$ cat src/rtl/gbcam_dither_capture.sv
// rtl/gbcam_dither_capture.sv - camera capture engine: 4x4 ordered dither of a 128x112 luma frame into GB 2bpp tiles
module gbcam_dither_capture (
   input  logic        sys_clock,
   input  logic        sys_reset,
   input  logic        Cam_Capture,
   input  logic        Bram_Req_Write,
   input  logic [9:0]  Bram_Addr,
   input  logic [7:0]  Bram_Data,
   output logic        Frame_req,
   input  logic        Pix_valid,
   input  logic [7:0]  Pix_data,
   output logic        Pix_ready,
   output logic        Sram_we,
   output logic [12:0] Sram_addr,
   output logic [7:0]  Sram_wdata,
   output logic        Sig_CamCaptureFinish
);

   typedef enum logic [2:0] {
      S_IDLE    = 3'd0,
      S_REQ     = 3'd1,
      S_CAPTURE = 3'd2,
      S_WR_HI   = 3'd3,
      S_DONE    = 3'd4
   } state_t;

   state_t      state_q, state_d;
   logic        cap_prev_q, cap_prev_d;
   logic        breq_prev_q, breq_prev_d;
   logic [7:0]  thr_q [48];
   logic [7:0]  thr_d [48];
   logic [6:0]  x_q, x_d;
   logic [6:0]  y_q, y_d;
   logic [7:0]  lo_acc_q, lo_acc_d;
   logic [7:0]  hi_acc_q, hi_acc_d;
   logic        last_q, last_d;
   logic        we_q, we_d;
   logic [12:0] addr_q, addr_d;
   logic [7:0]  wdata_q, wdata_d;
   logic        fin_q, fin_d;

   logic        thr_wr;
   logic        pix_acc;
   logic [3:0]  mtx_idx;
   logic [5:0]  t_idx;
   logic [7:0]  t0, t1, t2;
   logic [1:0]  color;
   logic [7:0]  lo_new, hi_new;

   // Threshold write on the rising edge of the request, only inside the 48-entry window
   always_comb begin
      thr_wr = Bram_Req_Write && !breq_prev_q
               && (Bram_Addr[9:6] == 4'b1000) && (Bram_Addr[5:0] < 6'd48);
      thr_d = thr_q;
      if (thr_wr) begin
         thr_d[Bram_Addr[5:0]] = Bram_Data;
      end
   end

   // Classify the current pixel against its matrix cell and merge it into both plane bytes
   always_comb begin
      pix_acc = (state_q == S_CAPTURE) && Cam_Capture && Pix_valid;
      mtx_idx = {y_q[1:0], x_q[1:0]};
      t_idx   = {2'b00, mtx_idx} + {1'b0, mtx_idx, 1'b0};
      t0      = thr_q[t_idx];
      t1      = thr_q[t_idx + 6'd1];
      t2      = thr_q[t_idx + 6'd2];
      if (Pix_data < t0) begin
         color = 2'd3;
      end else if (Pix_data < t1) begin
         color = 2'd2;
      end else if (Pix_data < t2) begin
         color = 2'd1;
      end else begin
         color = 2'd0;
      end
      lo_new = lo_acc_q;
      hi_new = hi_acc_q;
      lo_new[~x_q[2:0]] = color[0];
      hi_new[~x_q[2:0]] = color[1];
   end

   // Next-state logic; a low trigger aborts any in-progress capture
   always_comb begin
      state_d = state_q;
      case (state_q)
         S_IDLE: begin
            if (Cam_Capture && !cap_prev_q) begin
               state_d = S_REQ;
            end
         end
         S_REQ: begin
            state_d = Cam_Capture ? S_CAPTURE : S_IDLE;
         end
         S_CAPTURE: begin
            if (!Cam_Capture) begin
               state_d = S_IDLE;
            end else if (pix_acc && (x_q[2:0] == 3'd7)) begin
               state_d = S_WR_HI;
            end
         end
         S_WR_HI: begin
            if (!Cam_Capture) begin
               state_d = S_IDLE;
            end else if (last_q) begin
               state_d = S_DONE;
            end else begin
               state_d = S_CAPTURE;
            end
         end
         S_DONE: begin
            if (!Cam_Capture) begin
               state_d = S_IDLE;
            end
         end
         default: state_d = S_IDLE;
      endcase
   end

   // Position counters, accumulators and the registered SRAM write port
   always_comb begin
      cap_prev_d  = Cam_Capture;
      breq_prev_d = Bram_Req_Write;
      x_d         = x_q;
      y_d         = y_q;
      lo_acc_d    = lo_acc_q;
      hi_acc_d    = hi_acc_q;
      last_d      = last_q;
      we_d        = 1'b0;
      addr_d      = addr_q;
      wdata_d     = wdata_q;
      fin_d       = (state_q == S_DONE) && Cam_Capture;
      if (state_q == S_REQ) begin
         x_d      = 7'd0;
         y_d      = 7'd0;
         lo_acc_d = 8'd0;
         hi_acc_d = 8'd0;
         last_d   = 1'b0;
      end
      if (pix_acc) begin
         lo_acc_d = lo_new;
         hi_acc_d = hi_new;
         x_d      = x_q + 7'd1;
         if (x_q == 7'd127) begin
            y_d = y_q + 7'd1;
         end
         if (x_q[2:0] == 3'd7) begin
            we_d    = 1'b1;
            addr_d  = 13'h100 + {1'b0, y_q[6:3], x_q[6:3], y_q[2:0], 1'b0};
            wdata_d = lo_new;
            last_d  = (x_q == 7'd127) && (y_q == 7'd111);
         end
      end
      if ((state_q == S_WR_HI) && Cam_Capture) begin
         we_d    = 1'b1;
         addr_d  = addr_q | 13'd1;
         wdata_d = hi_acc_q;
      end
   end

   // Moore outputs decoded from the current state
   always_comb begin
      Frame_req            = (state_q == S_REQ);
      Pix_ready            = (state_q == S_CAPTURE);
      Sram_we              = we_q;
      Sram_addr            = addr_q;
      Sram_wdata           = wdata_q;
      Sig_CamCaptureFinish = fin_q;
   end

   // State and datapath registers with synchronous reset
   always_ff @(posedge sys_clock) begin
      if (sys_reset) begin
         state_q     <= S_IDLE;
         cap_prev_q  <= 1'b0;
         breq_prev_q <= 1'b0;
         x_q         <= 7'd0;
         y_q         <= 7'd0;
         lo_acc_q    <= 8'd0;
         hi_acc_q    <= 8'd0;
         last_q      <= 1'b0;
         we_q        <= 1'b0;
         addr_q      <= 13'd0;
         wdata_q     <= 8'd0;
         fin_q       <= 1'b0;
         for (int i = 0; i < 48; i++) begin
            thr_q[i] <= 8'd0;
         end
      end else begin
         state_q     <= state_d;
         cap_prev_q  <= cap_prev_d;
         breq_prev_q <= breq_prev_d;
         x_q         <= x_d;
         y_q         <= y_d;
         lo_acc_q    <= lo_acc_d;
         hi_acc_q    <= hi_acc_d;
         last_q      <= last_d;
         we_q        <= we_d;
         addr_q      <= addr_d;
         wdata_q     <= wdata_d;
         fin_q       <= fin_d;
         thr_q       <= thr_d;
      end
   end

endmodule
$ cat config.mk
export PLATFORM = asap7
export DESIGN_NAME = gbcam_dither_capture
export DESIGN_NICKNAME = d
export VERILOG_FILES = /design/src/rtl/gbcam_dither_capture.sv
export SDC_FILE = /design/constraint.sdc
export NUM_CORES = 2
export LEC_CHECK = 0
export BUFFER_PORTS_ARGS = -buffer_cell BUFx2_ASAP7_75t_R
export CAP_MARGIN = 10
export CORE_AREA = 1 1 29.6 29.8
export CORNER = TC
export DETAILED_ROUTE_END_ITERATION = 16
export DIE_AREA = 0 0 30.6 30.8
export GPL_ROUTABILITY_DRIVEN = 0
export PLACE_DENSITY = 0.87
export SLEW_MARGIN = 25
export SYNTH_ARGS = -nofsm -noshare
export SYNTH_HDL_FRONTEND = slang
export SYNTH_SLANG_ARGS = --single-unit
$ cat constraint.sdc
# times in ps, capacitances in fF
create_clock -name sys_clock -period 485 [get_ports sys_clock]
set_input_delay 0 -clock sys_clock [delete_from_list [all_inputs] [get_ports sys_clock]]
set_output_delay 0 -clock sys_clock [all_outputs]
set_load 5 [all_outputs]
==> out/metrics.cfg <==
[run_status]
status=finished, violations left
violations=setup timing

[worst_setup_path]
crit_fanout=59
critPathKind=flip-flop to flip-flop
startpoint_type=flip-flop
endpoint_kind=flip-flop
critical_path_arrival_ps=647
cp.required_ps=578

[logic_synthesis]
yosys.area.top_type_share_pct=28.86
yosys_warnings=1
synth_common_cells=OA211x2 (719), NAND2x1 (599), DFFHQNx1 (442)
synthArstFlopShare_pct=0
synth_top_cell_by_area=DFFHQNx1
avgSynthCellArea_um2=0.1194
synthTopCellsByArea=DFFHQNx1 (29%), OA211x2 (19%), NAND2x1 (12%)
synth_area_um2=446.6
synth_ff_type=DFFHQNx1
ys_ff_latch=442
yosysUniqueCellTypes=53
syn_nets=3770
ys_seq_area_share_pct=28.86
netlist_instances=3739
yosysMostFrequentCell=OA211x2

[pwr]
p_total_mw=2.026
switchingPower_uw=476.7
clock_power_share_pct=41.7
pwr-share-comb_pct=5.0
switching_share_pct=23.53
power.density_nw_per_um2=4206
ir_drop_mv=2.740
p_int_mw=1.549
p_seq_share_pct=53.3
p_leak_nw=587.1

[die]
pin_count=56
core_um2=817.6
die_area_um2=942.5
start_util_pct=54.62
rows=106
die_y_um=30.80
fp.dieW_um=30.60

[clock_network]
clock_tree.root_cell=BUFx8
clock_sinks=442
cts.htree.levels=1
cts.path.max_buffers=3
numCtsBuffers=25
clk_latency_ps=105
cts_tree=done
cts.reportedPaths.clkPinSlew_ps=20

[timing]
fmax_ghz=1.804
worst_slew_pin_slew_ps=233.5
fin_crit_sh_pct=114.3
drv_slew=0
hold_violations=0
skew_ps=14.02
slew_headroom_pct=27.02
setup-violations-final=16
rsz0062_at_grt=yes
fin_crit_ps=554.2
worst_slack_ps=-69.19

[drt]
wl_per_cell_um=3.380
remaining_drc_errors=0
viasPerCell=9.637
drt_wl_total_mm=13.83
ant_nets=0
wl_m4_mm=2.741
vias=39430
m2Wirelength_mm=3.768
first_iter_violations=1693
wl_m3_mm=6.362
dr.pass1.iters=5

[global_routing]
track_usage_pct=16.65
grt_pass1_wl_mm=19.66
grt_pass1_vias=33210
grt_max_degree=65
grt_overflow=0

[flow_run]
maxCapViolations=0

[cells_and_area]
insertedDiodeCount=0
drive_gt1_share_pct=42.12
syn_to_final_growth_pct=7.891
final_nets=3840

[place]
place_ws_ps=-56.63
numPortBuffers=55
dp_hpwl_mm=9.706

[min_path]
worstHoldPathType=primary input to flip-flop

registers in the layout (all words and copies together) (netlist names):
name,count
Sig_CamCaptureFinish,1
Sram_addr,13
Sram_wdata,8
Sram_we,1
breq_prev_q,1
cap_prev_q,1
hi_acc_q,8
last_q,1
lo_acc_q,7
state_q,3
thr_q,384
x_q,7
y_q,7
routing by layer:
layer / part of all wire (%) / global-route usage (%) / up-vias
M2: 27 / 35.90 / 20290
M4: 20 / 6.788 / 744
M7: 0.46 / 0.6835 / -
M1: - / - / 13610
M5: 6.0 / 5.740 / 59
M3: 46 / 32.55 / 4701
M6: 0.38 / 0.3323 / 20
cells in the final DEF (no fill, tap or decap), types with 8 or more instances in the layout:
cell / instances
BUFx4f: 19
AO221x1: 42
AOI22x1: 12
BUFx6f: 100
DFFHQNx1: 439
AOI21x1: 43
AOI211x1: 19
NAND2x1: 594
INVx1: 280
AO33x2: 8
AO32x1: 15
OA222x2: 24
OA211x2: 719
AOI221x1: 10
BUFx16f: 22
BUFx2: 80
OAI22x1: 32
NOR2x1: 66
BUFx3: 236
AND4x1: 42
OR4x1: 45
OA31x2: 9
BUFx12f: 23
OR2x2: 58
OAI21x1: 24
OA21x2: 112
AND3x1: 85
AO22x1: 13
AND2x2: 101
AO21x1: 280
OA22x2: 21
OR3x1: 152
stage by stage:
step / hold WS [ps] / util [%] / area, um2 / setup TNS (ps) / instances
6_report: 6.740 / 58.93 / 481.8 / -1027 / 4091
5_1_grt: 5.450 / 58.93 / 481.8 / -932.9 / 4091
3_5_place_dp: 25.99 / 56.40 / 461.1 / -802.6 / 3990
2_1_floorplan: 7.036 / - / 447.1 / -44.76 / 3739
4_1_cts: 0.7617 / 58.74 / 480.3 / -675.6 / 4080
3_3_place_gp: 26.10 / 56.40 / 461.1 / -776.1 / 3990
what timing repair did:
item | in CTS | in global routing
hold endpoints to repair | 78 | 1
setup buffers | 19 | 7
hold buffers | 22 | 1
cloned | 8 | 3
setup endpoints to repair | 16 | 16
pin swaps | 33 | 11
gates resized for setup | 71 | 13
cells by family after synthesis:
logic type	synth area share [%]
AO/OA/AOI/OAI	36.40
XOR/XNOR	0.3265
adder cells (fa/ha/maj)	0.08815
buffers and inverters	10.43
flip-flops	28.86
AND/OR/NAND/NOR	23.89
path summary, 6_finish.rpt:
check | depth (start not counted) | to | slack, ps | startpoint
hold / removal | 7 | breq_prev_q$_SDFF_PP0_ | 7 | Bram_Req_Write
setup / recovery | 13 | hi_acc_q[1]$_SDFFE_PP0P_ | -69 | x_q[1]$_SDFFE_PP0P_
hold reg to reg | 2 | hi_acc_q[0]$_SDFFE_PP0P_ | 66 | hi_acc_q[0]$_SDFFE_PP0P_
setup reg to reg | 13 | hi_acc_q[1]$_SDFFE_PP0P_ | -69 | x_q[1]$_SDFFE_PP0P_
critical path, stage by stage, from the launching register on:
cell      delay [ps]
DFFHQNx3          85
BUFx12f           32
BUFx12f           28
OA211x2           52
OR3x1             35
AND3x1            27
OA31x2            29
OA21x2            26
OR3x1             33
OR4x1             42
OR2x2             26
AO32x2            48
AND2x4            29
AO21x2            24
cell type report:
class	count	area (um2)
tap	266	7.757
fill	3845	335.7
multi-input combinational	2600	271.8
clock inverter	8	1.516
clock buffer	35	9.842
inverter	284	12.71
sequential	442	129.0
timing repair buffer	455	49.08
timing repair inverter	1	0.1166
power by group through the flow:
stage                     clock [mW]  sequential [mW]  combinational, mW
after floorplan                    0             1.12             0.0729
after global placement             0             1.12             0.0928
after detailed placement           0             1.12             0.0933
after CTS                      0.840             1.08             0.0980
after global routing           0.870             1.08              0.103
final                          0.845             1.08              0.102
Power figures use the tool's default switching activity.
